File: config.mk
export PLATFORM = asap7
export DESIGN_NAME = systolic_feeder
export DESIGN_NICKNAME = d
export VERILOG_FILES = /design/src/rtl/systolic_pkg.sv /design/src/rtl/valid_pipe.sv /design/src/rtl/systolic_feeder.sv
export SDC_FILE = /design/constraint.sdc
export NUM_CORES = 1
export LEC_CHECK = 0
export ABC_AREA = 1
export BUFFER_PORTS_ARGS = -buffer_cell BUFx2_ASAP7_75t_R
export CELL_PAD_IN_SITES_DETAIL_PLACEMENT = 1
export CELL_PAD_IN_SITES_GLOBAL_PLACEMENT = 2
export CORE_MARGIN = 1.2
export CORE_UTILIZATION = 22
export CORNER = WC
export DETAILED_ROUTE_END_ITERATION = 10
export GPL_TIMING_DRIVEN = 0
export PLACE_DENSITY_LB_ADDON = 0.08
export SLEW_MARGIN = 20
export SYNTH_ARGS = -nofsm -noshare
export SYNTH_HDL_FRONTEND = slang
export SYNTH_SLANG_ARGS = --single-unit
export TNS_END_PERCENT = 50
File: constraint.sdc
# times in ps, capacitances in fF
create_clock -name clk -period 995 [get_ports clk]
set_input_delay 49.75 -clock clk [delete_from_list [all_inputs] [get_ports clk]]
set_output_delay 49.75 -clock clk [all_outputs]
set_load 3 [all_outputs]
File: src/rtl/systolic_pkg.sv
// Shared types and helpers for the systolic array feeder.
// State encodings for the optional OS sequence exist only with SYSTOLIC_FEEDER_OS_EN.
package systolic_pkg;

    typedef enum logic [3:0] {
        S_IDLE     = 4'd0,
        S_WLOAD    = 4'd1,
        S_WSETTLE  = 4'd2,
        S_STREAM   = 4'd3,
        S_DRAIN    = 4'd4,
        S_DONE     = 4'd5
`ifdef SYSTOLIC_FEEDER_OS_EN
        ,
        S_OS_CLEAR = 4'd6,
        S_OS_FEED  = 4'd7,
        S_OS_FLUSH = 4'd8,
        S_OS_DRAIN = 4'd9
`endif
    } feeder_state_e;

    // Input register + per-lane skew + SW PE rows + output de-skew.
    function automatic int LAT_CYCLES(input int sw);
        return 2 * sw;
    endfunction

    function automatic int lane_lsb(input int lane, input int width);
        return lane * width;
    endfunction

endpackage

File: src/rtl/valid_pipe.sv
// Fixed-depth {valid, last} delay line that tracks rows through the array.
// DEPTH must be at least 2.
module valid_pipe #(
    parameter int DEPTH = 8
) (
    input  logic clk,
    input  logic rst_n,
    input  logic valid_i,
    input  logic last_i,
    output logic valid_o,
    output logic last_o
);

    logic [DEPTH-1:0] valid_q;
    logic [DEPTH-1:0] last_q;

    // NOTE: this line is control state, not data storage, so it is reset; a stale
    // valid bit after reset would emit a phantom result row.
    always_ff @(posedge clk or negedge rst_n) begin
        if (!rst_n) begin
            valid_q <= '0;
            last_q  <= '0;
        end else begin
            // NOTE: non-blocking so every stage shifts from the pre-edge value.
            valid_q <= {valid_q[DEPTH-2:0], valid_i};
            last_q  <= {last_q[DEPTH-2:0], last_i};
        end
    end

    assign valid_o = valid_q[DEPTH-1];
    assign last_o  = last_q[DEPTH-1];

endmodule

File: src/rtl/systolic_feeder.sv
// Sequencer feeding weight/activation rows into the systolic array and aligning
// out_valid/out_last with sum_out. OS mode is built only with SYSTOLIC_FEEDER_OS_EN.
module systolic_feeder
    import systolic_pkg::*;
#(
    parameter int DATA_WIDTH     = 16,
    parameter int SUM_WIDTH      = 16,
    parameter int SYSTOLIC_WIDTH = 4,
    parameter int ROW_CNT_W      = 8
) (
    input  logic                                 clk,
    input  logic                                 rst_n,
    input  logic                                 start,
    input  logic                                 os_mode,
    input  logic [ROW_CNT_W-1:0]                 num_rows,
    input  logic                                 w_valid,
    output logic                                 w_ready,
    input  logic [SYSTOLIC_WIDTH*DATA_WIDTH-1:0] w_data,
    input  logic                                 a_valid,
    output logic                                 a_ready,
    input  logic [SYSTOLIC_WIDTH*DATA_WIDTH-1:0] a_data,
    output logic [SYSTOLIC_WIDTH*DATA_WIDTH-1:0] a_in_raw,
    output logic [SYSTOLIC_WIDTH*DATA_WIDTH-1:0] b_in_raw,
    output logic [SYSTOLIC_WIDTH*SUM_WIDTH-1:0]  sum_in_raw,
    output logic                                 mode,
    output logic                                 state,
    output logic                                 enable,
    output logic                                 busy,
    output logic                                 done,
    output logic                                 out_valid,
    output logic                                 out_last
);

    localparam int SW  = SYSTOLIC_WIDTH;
    localparam int LAT = LAT_CYCLES(SW);
    localparam logic [ROW_CNT_W-1:0] CNT_ONE  = ROW_CNT_W'(1);
    localparam logic [ROW_CNT_W-1:0] SW_LAST  = ROW_CNT_W'(SW - 1);
    localparam logic [ROW_CNT_W-1:0] LAT_LAST = ROW_CNT_W'(LAT - 1);
`ifdef SYSTOLIC_FEEDER_OS_EN
    localparam logic [ROW_CNT_W-1:0] FLUSH_LAST = ROW_CNT_W'(2 * SW - 2);
`endif

    feeder_state_e        state_q, state_d;
    logic [ROW_CNT_W-1:0] cnt_q, cnt_d;
    logic [ROW_CNT_W-1:0] rows_q;
    logic [ROW_CNT_W-1:0] rows_last;
    logic                 w_acc_q;
    logic                 w_acc, a_acc, stream_acc, job_start;
    logic                 pipe_valid, pipe_last;

    assign job_start  = (state_q == S_IDLE) && start;
    assign rows_last  = rows_q - CNT_ONE;
    assign w_acc      = w_valid && w_ready;
    assign a_acc      = a_valid && a_ready;
    assign stream_acc = a_acc && (state_q == S_STREAM);

    assign a_in_raw   = a_acc ? a_data : '0;
    assign b_in_raw   = w_acc ? w_data : '0;
    assign sum_in_raw = '0;
    assign busy       = (state_q != S_IDLE);
    assign done       = (state_q == S_DONE);

    // OS feed takes a beat only when both streams offer one, so both readies
    // follow the joint valid and never complete a one-sided handshake.
    always_comb begin
        w_ready = 1'b0;
        a_ready = 1'b0;
        case (state_q)
            S_WLOAD:    w_ready = 1'b1;
            S_STREAM:   a_ready = 1'b1;
`ifdef SYSTOLIC_FEEDER_OS_EN
            S_OS_FEED: begin
                w_ready = a_valid && w_valid;
                a_ready = a_valid && w_valid;
            end
`endif
            default: ;
        endcase
    end

    // Load-phase enable mirrors the accept one cycle late, so w_valid gaps freeze the PEs.
    always_comb begin
        enable = 1'b0;
        state  = 1'b0;
        case (state_q)
            S_WLOAD:   enable = w_acc_q;
            S_WSETTLE: enable = 1'b1;
            S_STREAM, S_DRAIN: begin
                enable = 1'b1;
                state  = 1'b1;
            end
`ifdef SYSTOLIC_FEEDER_OS_EN
            S_OS_CLEAR, S_OS_DRAIN: enable = 1'b1;
            S_OS_FEED, S_OS_FLUSH: begin
                enable = 1'b1;
                state  = 1'b1;
            end
`endif
            default: ;
        endcase
    end

    // NOTE: defaults first so every path assigns state_d/cnt_d and no latch is inferred.
    always_comb begin
        state_d = state_q;
        cnt_d   = cnt_q;
        case (state_q)
            S_IDLE: begin
                if (start) begin
                    cnt_d   = '0;
`ifdef SYSTOLIC_FEEDER_OS_EN
                    state_d = os_mode ? S_OS_CLEAR : S_WLOAD;
`else
                    state_d = S_WLOAD;
`endif
                end
            end
            S_WLOAD: begin
                if (w_acc) begin
                    if (cnt_q == SW_LAST) begin
                        state_d = S_WSETTLE;
                        cnt_d   = '0;
                    end else begin
                        cnt_d = cnt_q + CNT_ONE;
                    end
                end
            end
            S_WSETTLE: state_d = (rows_q == '0) ? S_DRAIN : S_STREAM;
            S_STREAM: begin
                if (a_acc) begin
                    if (cnt_q == rows_last) begin
                        state_d = S_DRAIN;
                        cnt_d   = '0;
                    end else begin
                        cnt_d = cnt_q + CNT_ONE;
                    end
                end
            end
            S_DRAIN: begin
                if (cnt_q == LAT_LAST) begin
                    state_d = S_DONE;
                    cnt_d   = '0;
                end else begin
                    cnt_d = cnt_q + CNT_ONE;
                end
            end
            S_DONE: state_d = S_IDLE;
`ifdef SYSTOLIC_FEEDER_OS_EN
            S_OS_CLEAR: begin
                if (cnt_q == SW_LAST) begin
                    state_d = (rows_q == '0) ? S_OS_FLUSH : S_OS_FEED;
                    cnt_d   = '0;
                end else begin
                    cnt_d = cnt_q + CNT_ONE;
                end
            end
            S_OS_FEED: begin
                if (a_acc) begin
                    if (cnt_q == rows_last) begin
                        state_d = S_OS_FLUSH;
                        cnt_d   = '0;
                    end else begin
                        cnt_d = cnt_q + CNT_ONE;
                    end
                end
            end
            S_OS_FLUSH: begin
                if (cnt_q == FLUSH_LAST) begin
                    state_d = S_OS_DRAIN;
                    cnt_d   = '0;
                end else begin
                    cnt_d = cnt_q + CNT_ONE;
                end
            end
            S_OS_DRAIN: begin
                if (cnt_q == SW_LAST) begin
                    state_d = S_DONE;
                    cnt_d   = '0;
                end else begin
                    cnt_d = cnt_q + CNT_ONE;
                end
            end
`endif
            default: state_d = S_IDLE;
        endcase
    end

    always_ff @(posedge clk or negedge rst_n) begin
        if (!rst_n) begin
            state_q <= S_IDLE;
            cnt_q   <= '0;
            rows_q  <= '0;
            w_acc_q <= 1'b0;
        end else begin
            state_q <= state_d;
            cnt_q   <= cnt_d;
            w_acc_q <= w_acc;
            if (job_start) rows_q <= num_rows;
        end
    end

    valid_pipe #(
        .DEPTH (LAT)
    ) u_valid_pipe (
        .clk     (clk),
        .rst_n   (rst_n),
        .valid_i (stream_acc),
        .last_i  (stream_acc && (cnt_q == rows_last)),
        .valid_o (pipe_valid),
        .last_o  (pipe_last)
    );

`ifdef SYSTOLIC_FEEDER_OS_EN
    logic os_q;

    always_ff @(posedge clk or negedge rst_n) begin
        if (!rst_n)         os_q <= 1'b0;
        else if (job_start) os_q <= os_mode;
    end

    // OS results drain straight out of the accumulators, bypassing the row pipe.
    assign mode      = os_q && busy;
    assign out_valid = pipe_valid || (state_q == S_OS_DRAIN);
    assign out_last  = pipe_last || ((state_q == S_OS_DRAIN) && (cnt_q == SW_LAST));
`else
    logic unused_os_mode;

    assign unused_os_mode = os_mode;
    assign mode           = 1'b0;
    assign out_valid      = pipe_valid;
    assign out_last       = pipe_last;
`endif

endmodule
-- Word-level counts from Yosys, hierarchy flattened
Cells that the tools add are included.
- add/sub/neg operators: 2
- $mul: 0
- div/mod/pow operators: 0
- order comparisons: 0
- equal/unequal tests: 14
- shifts and indexed selects: 0
- mux-type cells: 21
- bitwise gates (word level): 0
- reduce and logical (&&, ||, !) cells: 13
- operator list (kind ; count):
    $mux 64 ; 2
    $mux 8 ; 6
    $pmux 8 s4 ; 1
    $mux 4 ; 6
    $pmux 4 s5 ; 1
    $ne 2x2->1 const B ; 5
    $add 8x1->8 const B ; 1
    $eq 4x2->1 const B ; 2
    $eq 4x3->1 const B ; 2
    $eq 8x2->1 const B ; 1
    $eq 8x3->1 const B ; 1
    $eq 8x8->1 ; 1
    $logic_not 8->1 ; 1
    $reduce_bool 4->1 ; 2
    $sub 8x1->8 const B ; 1
    $reduce_and 6->1 ; 1
    $logic_and 1x1->1 ; 5
    $eq 4x1->1 const B ; 1
    $logic_not 4->1 ; 1
    $reduce_and 4->1 ; 1
    $mux 1 ; 3
    $mux 3 ; 1
    $reduce_or 3->1 ; 1
    $ne 2x1->1 const B ; 1
    2 further kinds ; 2
- flip-flop bits (word level): 37
- latch bits: 0
- memory bits (writable): 0
- bits in read-only memories: 0
- input port bits: 142
- output and inout bits: 201
- logic and storage cells: 56
- memories: 0

-- Logic depth before layout (Yosys ltp)
Gate-level depths: netlist of the first run.
- word-level depth: 5
- mapped depth: 12
- gate-level depth less buffers: 12

-- Modules after synthesis
From an unflattened synthesis of the first run, not the netlist that was laid out.
- cells, all modules: 454
- area, all modules: 51.015 um^2
- by module, submodules not included (module ; instances ; cells each ; area each (um^2)):
    systolic_feeder ; 1 ; 421 ; 43.740
    valid_pipe ; 1 ; 33 ; 7.275

-- Worst setup path before layout of the first run
OpenSTA, ideal clock, no wires.
- path kind: register -> register
- start: reg rows_q[0]
- end: reg cnt_q[1]
- data arrival time: 468.3 ps
- data required time: 957.7 ps
- setup slack: 489.5 ps
- stages on the path, launching flop included: 12
- buffers on the path: 0
- period minus slack after synthesis: 505.5 ps
- path through: DFFASRHQNx1 NAND2x2 NOR2x2 NAND2x2 INVx2 NOR2x2 XOR2x2 NAND3x1 OAI21x1 NAND2x2 NOR2x2 AOI21x1
- word-level cells in the longest chain between the ends: 5
- RTL lines (item ; line ; source):
    start: declaration ; systolic_feeder.sv:45 ; logic [ROW_CNT_W-1:0] rows_q;
    start signal: assignment ; systolic_feeder.sv:198 ; if (job_start) rows_q <= num_rows;
    $sub 8x1->8 ; systolic_feeder.sv:52 ; assign rows_last = rows_q - CNT_ONE;
    $eq 8x8->1 ; systolic_feeder.sv:131 ; if (cnt_q == rows_last) begin
    $mux 8 ; systolic_feeder.sv:131 ;
    $mux 8 ; systolic_feeder.sv:130 ; if (a_acc) begin
    $pmux 8 s4 ; systolic_feeder.sv:107 ; case (state_q)
    end signal: assignment ; systolic_feeder.sv:196 ; cnt_q <= cnt_d;
    end: declaration ; systolic_feeder.sv:44 ; logic [ROW_CNT_W-1:0] cnt_q, cnt_d;
No other way between the ends. The select of a mux whose other input is x is not followed.
A chain may end at the register's enable or synchronous reset.

-- Worst setup path after layout of the first run
- start: reg state_q[1]
- end: out a_in_raw[26]
- word-level cells in the longest chain between the ends: 4
- RTL lines (item ; line ; source):
    start: declaration ; systolic_feeder.sv:43 ; feeder_state_e state_q, state_d;
    start signal: assignment ; systolic_feeder.sv:195 ; state_q <= state_d;
    $eq 4x2->1 ; systolic_feeder.sv:68 ; case (state_q)
    $mux 1 ; systolic_feeder.sv:68 ;
    $logic_and 1x1->1 ; systolic_feeder.sv:54 ; assign a_acc = a_valid && a_ready;
    $mux 64 ; systolic_feeder.sv:57 ; assign a_in_raw = a_acc ? a_data : '0;
    end: declaration ; systolic_feeder.sv:22 ; output logic [SYSTOLIC_WIDTH*DATA_WIDTH-1:0] a_in_raw,
No other way between the ends.

==> results of run 1 <==
[logic make-up (layout without fill, tap and decap cells)]
logic type | count (synthesis) | after routing | synth area share (%)
compound gates | 43 | 43 | 9.53
xor+xnor | 12 | 12 | 3.93
buf+inv | 139 | 436 | 17.8
flops | 36 | 36 | 27.5
other cells | 2 | 101 | 0.176
simple gates | 222 | 222 | 41.1
[synth_stat cells (2+ instances only)]
cell                     instances
XOR2x1_ASAP7_75t_R               2
AND2x2_ASAP7_75t_R              73
NAND3x1_ASAP7_75t_R              6
OR2x2_ASAP7_75t_R                2
NAND2x2_ASAP7_75t_R              3
XOR2x2_ASAP7_75t_R              10
OR3x1_ASAP7_75t_R                5
AOI21x1_ASAP7_75t_R             13
DFFASRHQNx1_ASAP7_75t_R         36
NOR2x1_ASAP7_75t_R              18
AND5x1_ASAP7_75t_R               2
INVx1_ASAP7_75t_R               45
BUFx2_ASAP7_75t_R               91
OA21x2_ASAP7_75t_R              11
AND3x1_ASAP7_75t_R              73
NAND2x1_ASAP7_75t_R             34
INVx2_ASAP7_75t_R                2
NOR2x2_ASAP7_75t_R               3
OAI21x1_ASAP7_75t_R             13
AO21x1_ASAP7_75t_R               5
[power breakdown]
| group | switching [uW] | total [uW] | leakage (uW) | internal [uW] |
|---|---|---|---|---|
| registers | 8.93 | 47.9 | 0.0755 | 38.9 |
| logic | 120 | 209 | 1.01 | 87.8 |
| clock network | 12.2 | 23.3 | 0.0150 | 11.1 |
| total | 141 | 280 | 1.10 | 138 |
[through the flow]
stage / std cells / area [sq um] / total power, uW / hold slack, ps
6_report: 960 / 79.4 / 280 / 9.88
3_5_place_dp: 941 / 77.8 / 260 / 57.5
5_1_grt: 960 / 79.4 / 296 / 8.08
3_3_place_gp: 939 / 77.4 / 258 / 68.1
2_1_floorplan: 553 / 54.0 / 207 / 21.5
4_1_cts: 960 / 79.4 / 285 / 9.68
[worst paths after layout]
check / end / slack (ps) / cells past startpoint
setup / recovery: a_in_raw[26] / 383 / 7
hold / removal: u_valid_pipe.last_q[6] / 10 / 3
setup reg to reg: cnt_q[2] / 452 / 11
hold reg to reg: u_valid_pipe.valid_q[6] / 65 / 1
max in group asynchronous: rows_q[5] / 919 / 4
min in group clk: rows_q[3] / 23 / 3
[state kept, by name (all words and copies together) (netlist names)]
signal,cells
state_q,3
cnt_q,8
u_valid_pipe.last_q,8
w_acc_q,1
rows_q,8
u_valid_pipe.valid_q,8
[worst min-delay path: cells and delay by family]
family,cells,cell delay (ps)
buf+inv,3,81
[routing by layer]
layer  vias up  GRT usage, %  share of wire [%]
M1        2043             -                  -
M2        2383          12.2                 30
M3         401          15.0                 43
M4         202          6.01                 15
M5           0          5.46                 12
M6           0             0                  0
M7           -             0                  0
[area by class of cell]
cell class,instances,area share (%)
flip-flops and latches,36,17.2
clock inverters,2,0.202
clock buffers,6,0.899
well taps,110,4.04
repair buffers,289,26.8
plain buffers,92,8.53
multi-input cells,277,34.1
inverters,47,2.62
tie cells,101,5.56
==> run summary, run 1 <==
The run finished with clean final reports. After detailed routing, the wire length on M2 is 593 um. In this run the worst path has a maximum fanout of 10. TritonCTS created 5 clock buffers. The share of cells above drive strength 1 was 58.1%. The logs give 2 for the H-tree level count and 34 for the count of routing violations after the opening detailed-route iteration. Once detail routing completed, the nets flagged for antenna violations numbered 0. The run gives 562 ps as the signal arrival time at the worst endpoint.

The floorplan step defined a die boundary enclosing 304 sq um. By area the synthesized netlist is led by DFFASRHQNx1_ASAP7_75t_R 27%, BUFx2_ASAP7_75t_R 13%, AND2x2_ASAP7_75t_R 13%. After detailed routing, the number of remaining DRC violations is 0.

For this block, the routed nets add up to 2010 um of wire. Global routing consumed, over all layers together, 7.80% of the routing resources. The netlist uses 27 different library cells.

Among cell families on the critical path, the largest total delay comes from buffers and inverters. Setup repair after global routing left no endpoint under its margin. The Yosys warning count was 1; the storage element area was 13.6 sq um. In the routed layout, each cell is associated on average with a via count of 5.24.

Across the routed clock network, the largest skew measured is 5.70 ps. In this run the power density over the cells is 3530 nW/um^2. In this run the biggest area consumer among cell types represents 27.5% of the synthesized area.

The setup slack of the critical path after layout is 383 ps, and the post-synthesis average cell area is 0.109 sq um. The total of max-cap violations is 0. The run gives 222 sq um as the placeable core region. The predominant post-synthesis flop cell is DFFASRHQNx1_ASAP7_75t_R. Setup total negative slack on the finished layout was measured at 0 ps. Worst setup path category: reg2out. After detailed routing, the M3 layer carries 872 um of wire. The synthesized design contains 36 register bits.

Buffers plus inverters on the worst setup path: 4. Headroom to the max-slew limit came out at 69.7%. For this run the aggregate overflow at the end of global routing stands at 0. The area added between synthesis and finish was 59.8%.

The number of antenna diodes in the final layout is 0. In this design, the stage delay of the slowest critical-path cell is 130 ps. During placement, the flow inserted port buffers numbering 276.

The final route contains 5029 vias. Based on the critical path, the design can be clocked at up to 1630 MHz. The maximum clock insertion buffer count came out at 2. The filler cells instantiated in the layout total 1547. The via count of the first global-routing pass came out at 5347.

Counting flops with an async set or reset pin after synthesis yields a share of 100%. The slowest stage of the critical path is the DFFASRHQNx1_ASAP7_75t_R cell. The number of hold-slack violations in the final timing report was 0. The number of gates resized after cts came out at 0. The total length of routed M4 wires is 297 um.

Pin count of the biggest net entering global routing: 16. The congestion estimate from routability-driven global placement came to 0.572. The number of cells produced by synthesis is 454. The tools report the area used by multi-input combinational logic as 27.1 sq um. The tree built by TritonCTS fans out to 36 sinks. The critical path goes through INVx1, NAND2x1, NOR2x1, BUFx2, BUFx2, AND3x1, BUFx2. Summed over all cells, the static leakage comes to 1.10 uW. Data on the critical path is required at its endpoint by 945 ps.

The final count of pins violating max slew came out at 0. For this run, the post-layout net count is 991. The launch instance of the worst register-to-register path was rows_q[0]. Once the floorplan was initialized, standard cells occupied 22.4% of the core.

Measured on the finished design, the core utilization comes to 35.8%. The clock reaches the later pin of the worst-skew pair after 82 ps. Setup violations remaining at the end of the flow were counted as 0. The final critical-path required period came out at 612 ps. The commonest non-fill, non-tap cell in the layout is BUFx2_ASAP7_75t_R. The die boundary width is 17.4 um, and the buffer count from post-CTS setup fixing is 0.

After clock tree synthesis, the clock-pin slew on the worst setup and hold paths is 34 ps. The floorplan step set the die height to 17.4 um. The first global-routing pass estimated 2960 um of wire.

The count of standard-cell rows came out at 55. Summed over all instances, the cell type with the most area after synthesis is DFFASRHQNx1_ASAP7_75t_R. The slew at the pin closest to its max-slew limit is 97.0 ps, and the fraction of the yosys area taken by sequential cells is 27.5%. Timing analysis after detailed placement gives a worst setup slack of 445 ps.

Before antenna repair, the detailed router went through 2 iterations. The worst min-delay path category was in2async. 343 I/O pins were placed. In this run the cell area of the synthesized design comes to 49.7 sq um. The most used cell along the critical path is BUFx2_ASAP7_75t_R. The startpoint of the worst setup timing path was state_q[1]. The library cells used most frequently in the layout, excluding fill and tap cells, are 378 x BUFx2_ASAP7_75t_R, 73 x AND3x1_ASAP7_75t_R, 73 x AND2x2_ASAP7_75t_R. The worst path uses 61.5% of the clock period. The run gives 736 uV as the highest ir drop seen on vdd. The worst setup path is captured at a primary output. The quantity of hold-fixing buffers added after cts came out at 11.

TritonCTS built the clock tree. Routed length per instance: 2.09 um. The tree is rooted in a BUFx4_ASAP7_75t_R.

The nature of the critical path startpoint is a flip-flop. Summed over all nets, the half-perimeter wirelength after detailed placement is 1840 um.
Note: power is estimated with default switching activity, not from simulation.
==> run 2: changes to the inputs <==
--- a/config.mk
+++ b/config.mk
@@ -10,7 +10,7 @@
 export CELL_PAD_IN_SITES_DETAIL_PLACEMENT = 1
 export CELL_PAD_IN_SITES_GLOBAL_PLACEMENT = 2
 export CORE_MARGIN = 1.2
-export CORE_UTILIZATION = 22
+export CORE_UTILIZATION = 19
 export CORNER = WC
 export DETAILED_ROUTE_END_ITERATION = 10
 export GPL_TIMING_DRIVEN = 0
==> constraint.sdc (replaced) <==
# times in ps, capacitances in fF
create_clock -name clk -period 555 [get_ports clk]
set_input_delay 27.75 -clock clk [delete_from_list [all_inputs] [get_ports clk]]
set_output_delay 27.75 -clock clk [all_outputs]
set_load 3 [all_outputs]
==> run summary, run 2 (synthesis gave the netlist of run 1 again) <==
The run finished with clean final reports. For the count of routing violations after the opening detailed-route iteration, the log shows 108 (was 34). The tools report the launch instance of the worst register-to-register path as rows_q[1] (was rows_q[0]). The die area is 345 sq um (was 304 sq um), and the share of cells above drive strength 1 is 59.6% (was 58.1%). The logs give 949 (was 941) for the post-placement cell count and 0 (unchanged) for the DRC violation count after routing. The die extent in y is 18.6 um (was 17.4 um), and the final count of pins violating max slew is 0 (unchanged). The via density per instance was 5.28 (was 5.24). The cell with the largest stage delay on the worst path was DFFASRHQNx1_ASAP7_75t_R (unchanged).

Commonest cells after routing, fill and taps aside: 394 x BUFx2_ASAP7_75t_R, 73 x AND3x1_ASAP7_75t_R, 73 x AND2x2_ASAP7_75t_R (was 378 x BUFx2_ASAP7_75t_R, 73 x AND3x1_ASAP7_75t_R, 73 x AND2x2_ASAP7_75t_R). For the starting density of the core, the log shows 19.4% (was 22.4%). The routed length per instance works out to 2.09 um (about the same). The total power consumption of the routed design was 514 uW (was 280 uW).

The worst min-delay path category is in2async (unchanged). Placeable core region: 256 sq um (was 222 sq um). The tools report the routed length on M2 as 601 um (was 593 um). The cell-internal power was 251 uW (was 138 uW); the final hold slack was 8.69 ps (was 9.88 ps). The clock sink total was 36 (unchanged).

For the maximum clock frequency, the log shows 1900 MHz. The slew at the pin closest to its max-slew limit was 92.6 ps (was 97.0 ps). Cell-by-cell listing of the critical path: BUFx6f, NAND2x2, NOR2x2, NAND2x2, INVx2, NOR2x2, XOR2x2, NAND3x1, OAI21x1, NAND2x2, NOR2x2, AOI21x1 (was INVx1, NAND2x1, NOR2x1, BUFx2, BUFx2, AND3x1, BUFx2). The clock network fraction of total power is 7.7% (was 8.3%), and the global routing usage summed across all routing layers is 7.10% (was 7.80%). Post-route cell area: 81.3 sq um (was 79.4 sq um).

The buffers plus inverters on the worst setup path was 2 (was 4). The tools report the cell at the root of the clock tree as BUFx4_ASAP7_75t_R (unchanged). The run gives 77.9 sq um (was 77.8 sq um) as the cell area reported after detailed placement. The half-perimeter wire length after placement came out at 1860 um (was 1840 um). Commonest non-fill, non-tap cell in the layout: BUFx2_ASAP7_75t_R (unchanged). The count of input and output buffers works out to 276 (unchanged). Critical path depth in cells: 12 (was 7). The tools report the startpoint of the worst setup timing path as rows_q[1] (was state_q[1]). The maximum clock insertion buffer count came out at 2 (unchanged).

The area added between synthesis and finish came out at 63.5% (was 59.8%). Clock insertion delay at the later pin of the skew report: 84 ps (was 82 ps). The signal arrival time at the worst endpoint was 582 ps (was 562 ps). Most used routing layer: M3 (unchanged). The highest ir drop seen on vdd came out at 1520 uV (was 736 uV). The leakage power summed over all cells is 1.12 uW (was 1.10 uW), and the final critical-path required period is 528 ps.

In the finished design, the share of the clock period the worst path needs comes to 95.1%. The total length of routed M3 wires is 858 um (was 872 um), and the headroom to the max-slew limit is 71.1% (was 69.7%). Setup repair after global routing left no endpoint under its margin. The final antenna-violating net count is 0 (unchanged), and the number of top-level pins is 343 (unchanged). The logs give 0 (unchanged) for the total of endpoints with negative setup slack in the final report and 5 (unchanged) for the number of clock buffers inserted by TritonCTS.

For the number of diodes added for antenna fixing, the log shows 0 (unchanged). The worst setup path category was reg2reg (was reg2out). The total length of routed M4 wires came out at 331 um (was 297 um).

The logs give 59 (was 55) for the count of standard-cell rows and 0 (unchanged) for the global-route congestion overflow total. M4 track demand over resource in global routing: 5.91% (was 6.01%). The pre-CTS setup slack is 2.27 ps (was 445 ps). The final standard cell count with taps included and fillers excluded came out at 989 (was 960). The H-tree level count was 2 (unchanged).

The clock-pin transition on the worst setup and hold timing paths is 39 ps (was 34 ps), and the global routing M3 resource utilization is 12.6% (was 15.0%). The setup slack of the critical path after layout is 27.4 ps (was 383 ps), and the peak fanout along the critical path is 7 (was 10). The final routed wirelength across all metal layers is 2070 um (was 2010 um), and the pin count of the biggest net entering global routing is 15 (was 16).

Nature of the critical path startpoint: a flip-flop (unchanged). The final estimated routing congestion in global placement was 0.569 (was 0.572); the number of detailed-routing iterations run before antenna repair was 3 (was 2). The cell family with the largest share of critical-path delay was simple AND/OR/NAND/NOR gates (was buffers and inverters). The required time reported for the critical path endpoint is 609 ps (was 945 ps), and the switching power is 262 uW (was 141 uW). The die boundary width was 18.6 um (was 17.4 um). The logic depth of the worst register-to-register path is 12 (was 11), and the number of hold-slack violations in the final timing report is 0 (unchanged). The switching power as a share of total power was 51.0% (was 50.5%). Delay of the slowest critical-path stage: 99 ps (was 130 ps). Power per cell area: 6330 nW/um^2 (was 3530 nW/um^2).

The clock tree skew after final layout was 5.19 ps (was 5.70 ps); the net count of the finished layout was 1012 (was 991). The first-pass GRT wire length is 3050 um (was 2960 um). For the total of max-cap violations, the log shows 0 (unchanged).

The run gives 5217 (was 5029) as the via count. The share of total power in sequential cells was 16.3% (was 17.1%). The tools report the kind of capture point of the worst setup path as a flip-flop (was a primary output).

The tools report the power share of the combinational group as 76.0% (was 74.6%). TritonCTS built the clock tree. The M2 usage in global routing was 11.4% (was 12.2%); the via count of the first global-routing pass was 5448 (was 5347).
## run 2: cell types whose count changed in the layout (fill, tap and decap cells not counted), moves of 2 or more
cell	before	now
INVx1_ASAP7_75t_R	45	43
NOR2x2_ASAP7_75t_R	3	5
INVx2_ASAP7_75t_R	2	4
BUFx10_ASAP7_75t_R	3	1
NOR2x1_ASAP7_75t_R	18	16
BUFx3_ASAP7_75t_R	0	5
BUFx2_ASAP7_75t_R	378	394
## run 2: worst min-delay path, stage by stage
cell	delay, ps
BUFx2_ASAP7_75t_R	19
BUFx2_ASAP7_75t_R	23
BUFx2_ASAP7_75t_R	32
BUFx6f_ASAP7_75t_R	33
## run 2: final cells by class
cell class	count	area [sq um]
sequential	36	13.6
buffer	92	6.85
clock inverter	3	0.277
multi-input combinational	277	27.2
tap	118	3.44
inverter	47	2.11
timing repair buffer	310	22.8
clock buffer	5	0.510
fill	1726	175
tie	101	4.42
## run 2: through the flow
| step | setup TNS (ps) | util, % |
|---|---|---|
| floorplan | 0 | - |
| global placement | 0 | 30.3 |
| detailed placement | 0 | 30.4 |
| CTS | -1.63 | 31.4 |
| global route | 0 | 31.7 |
| finish | 0 | 31.7 |
## run 2: repair_timing
item | in CTS | in global routing
endpoints found under the hold margin | 23 | 0
setup buffers | 3 | 8
hold buffers | 21 | 0
gates resized for setup | 1 | 8
endpoints found under the setup margin | 92 | 96
pin swaps | 0 | 3
gates cloned | 0 | 0
## run 2: layer usage
metal / vias up / part of all wire [%]
M4: 209 / 16
M1: 2084 / -
M6: 0 / 0
M2: 2490 / 29
M7: - / 0
M3: 434 / 41
M5: 0 / 13
## run 2: power groups by stage
stage | Combinational (uW) | Clock (uW) | Sequential (uW)
2_1_floorplan | 286 | 0 | 84.9
3_3_place_gp | 377 | 0 | 87.8
3_5_place_dp | 380 | 0 | 87.9
4_1_cts | 387 | 41.2 | 84.5
5_1_grt | 415 | 43.5 | 85.0
6_report | 391 | 39.7 | 83.6
## run 2: final timing paths
kind	slack, ps	to
hold reg to reg	62	u_valid_pipe.last_q[1]
setup reg to reg	27	cnt_q[7]
hold / removal	9	u_valid_pipe.last_q[4]
max in group asynchronous	493	state_q[0]
setup / recovery	27	cnt_q[7]
min in group clk	25	u_valid_pipe.valid_q[0]
==> run 3: changes to the inputs <==
--- a/config.mk
+++ b/config.mk
@@ -6,15 +6,12 @@
 export NUM_CORES = 1
 export LEC_CHECK = 0
 export ABC_AREA = 1
-export BUFFER_PORTS_ARGS = -buffer_cell BUFx2_ASAP7_75t_R
-export CELL_PAD_IN_SITES_DETAIL_PLACEMENT = 1
-export CELL_PAD_IN_SITES_GLOBAL_PLACEMENT = 2
 export CORE_MARGIN = 1.2
-export CORE_UTILIZATION = 19
+export CORE_UTILIZATION = 40
 export CORNER = WC
 export DETAILED_ROUTE_END_ITERATION = 10
+export DONT_BUFFER_PORTS = 1
 export GPL_TIMING_DRIVEN = 0
-export PLACE_DENSITY_LB_ADDON = 0.08
 export SLEW_MARGIN = 20
 export SYNTH_ARGS = -nofsm -noshare
 export SYNTH_HDL_FRONTEND = slang
==> run summary, run 3 (synthesis gave the netlist of run 1 again) <==
The global routing usage summed across all routing layers is 9.52% (was 7.10%), and the final estimated routing congestion in global placement is 0.653 (was 0.569). Launch instance of the worst register-to-register path: rows_q[1] (unchanged). The number of detailed-routing iterations run before antenna repair was 4 (was 3); the routed length per instance was 2.30 um (was 2.09 um).

Setup repair after global routing left no endpoint under its margin. The worst min-delay path category is in2reg (was in2async). The worst hold path begins at num_rows[7]. The clock insertion delay at the later pin of the skew report came out at 78 ps (was 84 ps). The die area is 184 sq um (was 345 sq um), and the final routed wirelength across all metal layers is 1540 um (was 2070 um). The logs give 577 ps (was 582 ps) for the signal arrival time at the worst endpoint and 461 um (was 601 um) for the routed length on M2. The logs give 0 (unchanged) for the final antenna-violating net count and 37 (was 15) for the pin count of the biggest net entering global routing.

The number of hold-slack violations in the final timing report was 0 (unchanged); the global routing M3 resource utilization was 18.1% (was 12.6%). Total length of routed M3 wires: 671 um (was 858 um). Peak fanout along the critical path: 7 (unchanged). The tools report the total length of routed M4 wires as 291 um (was 331 um). The placeable core region came out at 120 sq um (was 256 sq um).

The share of cells above drive strength 1 was 39.7% (was 59.6%); the power per cell area was 7610 nW/um^2 (was 6330 nW/um^2). The most used routing layer was M3 (unchanged). The tools report the M4 track demand over resource in global routing as 7.66% (was 5.91%).

The commonest non-fill, non-tap cell in the layout was BUFx2_ASAP7_75t_R (unchanged). The logs give 40 (was 59) for the count of standard-cell rows and 5 (unchanged) for the number of clock buffers inserted by TritonCTS. For the headroom to the max-slew limit, the log shows 70.5% (was 71.1%).

The first-pass GRT wire length was 2160 um (was 3050 um). The run gives 123 (was 108) as the count of routing violations after the opening detailed-route iteration. The slew at the pin closest to its max-slew limit was 94.4 ps (was 92.6 ps); the leakage power summed over all cells was 0.722 uW (was 1.12 uW). Highest ir drop seen on vdd: 2660 uV (was 1520 uV).

Worst setup path category: reg2reg (unchanged). The maximum clock frequency was 1900 MHz (about the same). The H-tree level count was 2 (unchanged). Commonest cells after routing, fill and taps aside: 116 x BUFx2_ASAP7_75t_R, 73 x AND3x1_ASAP7_75t_R, 73 x AND2x2_ASAP7_75t_R (was 394 x BUFx2_ASAP7_75t_R, 73 x AND3x1_ASAP7_75t_R, 73 x AND2x2_ASAP7_75t_R). The clock tree skew after final layout was 4.23 ps (was 5.19 ps); the die extent in y was 13.5 um (was 18.6 um). The net count of the finished layout came out at 731 (was 1012). The logs give 49.9% (was 31.7%) for the core utilization of the finished layout and 5.77 ps (was 2.27 ps) for the pre-CTS setup slack. The area added between synthesis and finish is 20.1% (was 63.5%), and the half-perimeter wire length after placement is 1400 um (was 1860 um). The starting density of the core was 41.6% (was 19.4%).

Clock-pin transition on the worst setup and hold timing paths: 33 ps (was 39 ps). The tools report the cell at the root of the clock tree as BUFx4_ASAP7_75t_R (unchanged). TritonCTS built the clock tree. The required time reported for the critical path endpoint is 604 ps (was 609 ps).

The maximum clock insertion buffer count was 2 (unchanged). The kind of capture point of the worst setup path is a flip-flop (unchanged). The total of endpoints with negative setup slack in the final report came out at 0 (unchanged). The final count of pins violating max slew was 0 (unchanged). The tools report the total of max-cap violations as 0 (unchanged). The run gives 343 (unchanged) as the number of top-level pins.

The run finished with clean final reports. For the final standard cell count with taps included and fillers excluded, the log shows 670 (was 989). The startpoint of the worst setup timing path is rows_q[1] (unchanged).

The final critical-path required period came out at 528 ps (about the same). The DRC violation count after routing was 0 (unchanged). The count of input and output buffers was 0 (was 276); the die boundary width was 13.5 um (was 18.6 um). The portion of the clock cycle consumed by the worst path in the final layout works out to 95.1% (about the same). The clock sink total was 36 (unchanged).

The via count came out at 3996 (was 5217). Via density per instance: 5.96 (was 5.28). The logs give 17.4% (was 11.4%) for the M2 usage in global routing and 633 (was 949) for the post-placement cell count. The final setup TNS was 0 ps (unchanged); the via count of the first global-routing pass was 3714 (was 5448). The nature of the critical path startpoint is a flip-flop (unchanged).

The global-route congestion overflow total came out at 0 (unchanged). Number of diodes added for antenna fixing: 0 (unchanged). The setup slack of the critical path after layout was 27.3 ps (was 27.4 ps).
## run 3: final timing paths
kind | endpoint | slack, ps | depth (start not counted)
max | cnt_q[4] | 27 | 12
min | rows_q[7] | 5 | 3
max reg2reg | cnt_q[4] | 27 | 12
min reg2reg | u_valid_pipe.valid_q[6] | 65 | 1
max in group asynchronous | cnt_q[4] | 424 | 6
min in group asynchronous | u_valid_pipe.last_q[7] | 10 | 4
## run 3: final cells by class
cell class / instances / area [sq um]
tie: 101 / 4.42
clock inverter: 1 / 0.0729
buffer: 92 / 6.81
tap: 80 / 2.33
clock buffer: 7 / 0.787
inverter: 47 / 2.08
multi-input combinational: 277 / 27.1
timing repair buffer: 29 / 2.45
fill: 657 / 59.9
sequential: 36 / 13.6
## run 3: power breakdown
group / internal, uW / leakage (uW) / switching [uW]
Clock: 20.6 / 0.0145 / 19.6
Sequential: 69.8 / 0.0755 / 12.7
Combinational: 126 / 0.632 / 205
## run 3: stage by stage
| stage | instance area (sq um) | total power [uW] | hold slack, ps |
|---|---|---|---|
| floorplan | 54.0 | 371 | -0.498 |
| finish | 59.7 | 454 | 5.28 |
| global route | 59.7 | 476 | 1.19 |
| CTS | 58.8 | 452 | 1.20 |
| global placement | 56.4 | 397 | 0.907 |
| detailed placement | 56.4 | 400 | 1.05 |
## run 3: critical path: stages, from the launching register on
cell,delay [ps]
DFFASRHQNx1_ASAP7_75t_R,96
BUFx6f_ASAP7_75t_R,39
NAND2x2_ASAP7_75t_R,33
NOR2x2_ASAP7_75t_R,43
NAND2x2_ASAP7_75t_R,36
INVx2_ASAP7_75t_R,27
NOR2x2_ASAP7_75t_R,19
XOR2x2_ASAP7_75t_R,43
NAND3x1_ASAP7_75t_R,26
OAI21x1_ASAP7_75t_R,27
NAND2x2_ASAP7_75t_R,39
NOR2x2_ASAP7_75t_R,40
AOI21x1_ASAP7_75t_R,23
## run 3: what timing repair did
| item | in CTS | in global routing |
|---|---|---|
| endpoints found under the hold margin | 46 | 7 |
| gates resized for setup | 0 | 2 |
| hold buffers | 20 | 3 |
| setup buffers | 1 | 3 |
| setup endpoints to repair | 39 | 37 |
| cloned | 0 | 0 |
## run 3: metal layers
layer | part of all wire [%] | vias up
M1 | - | 1523
M2 | 30 | 1876
M3 | 43 | 433
M4 | 19 | 164
M5 | 7.8 | 0
M6 | 0 | 0
M7 | 0 | -
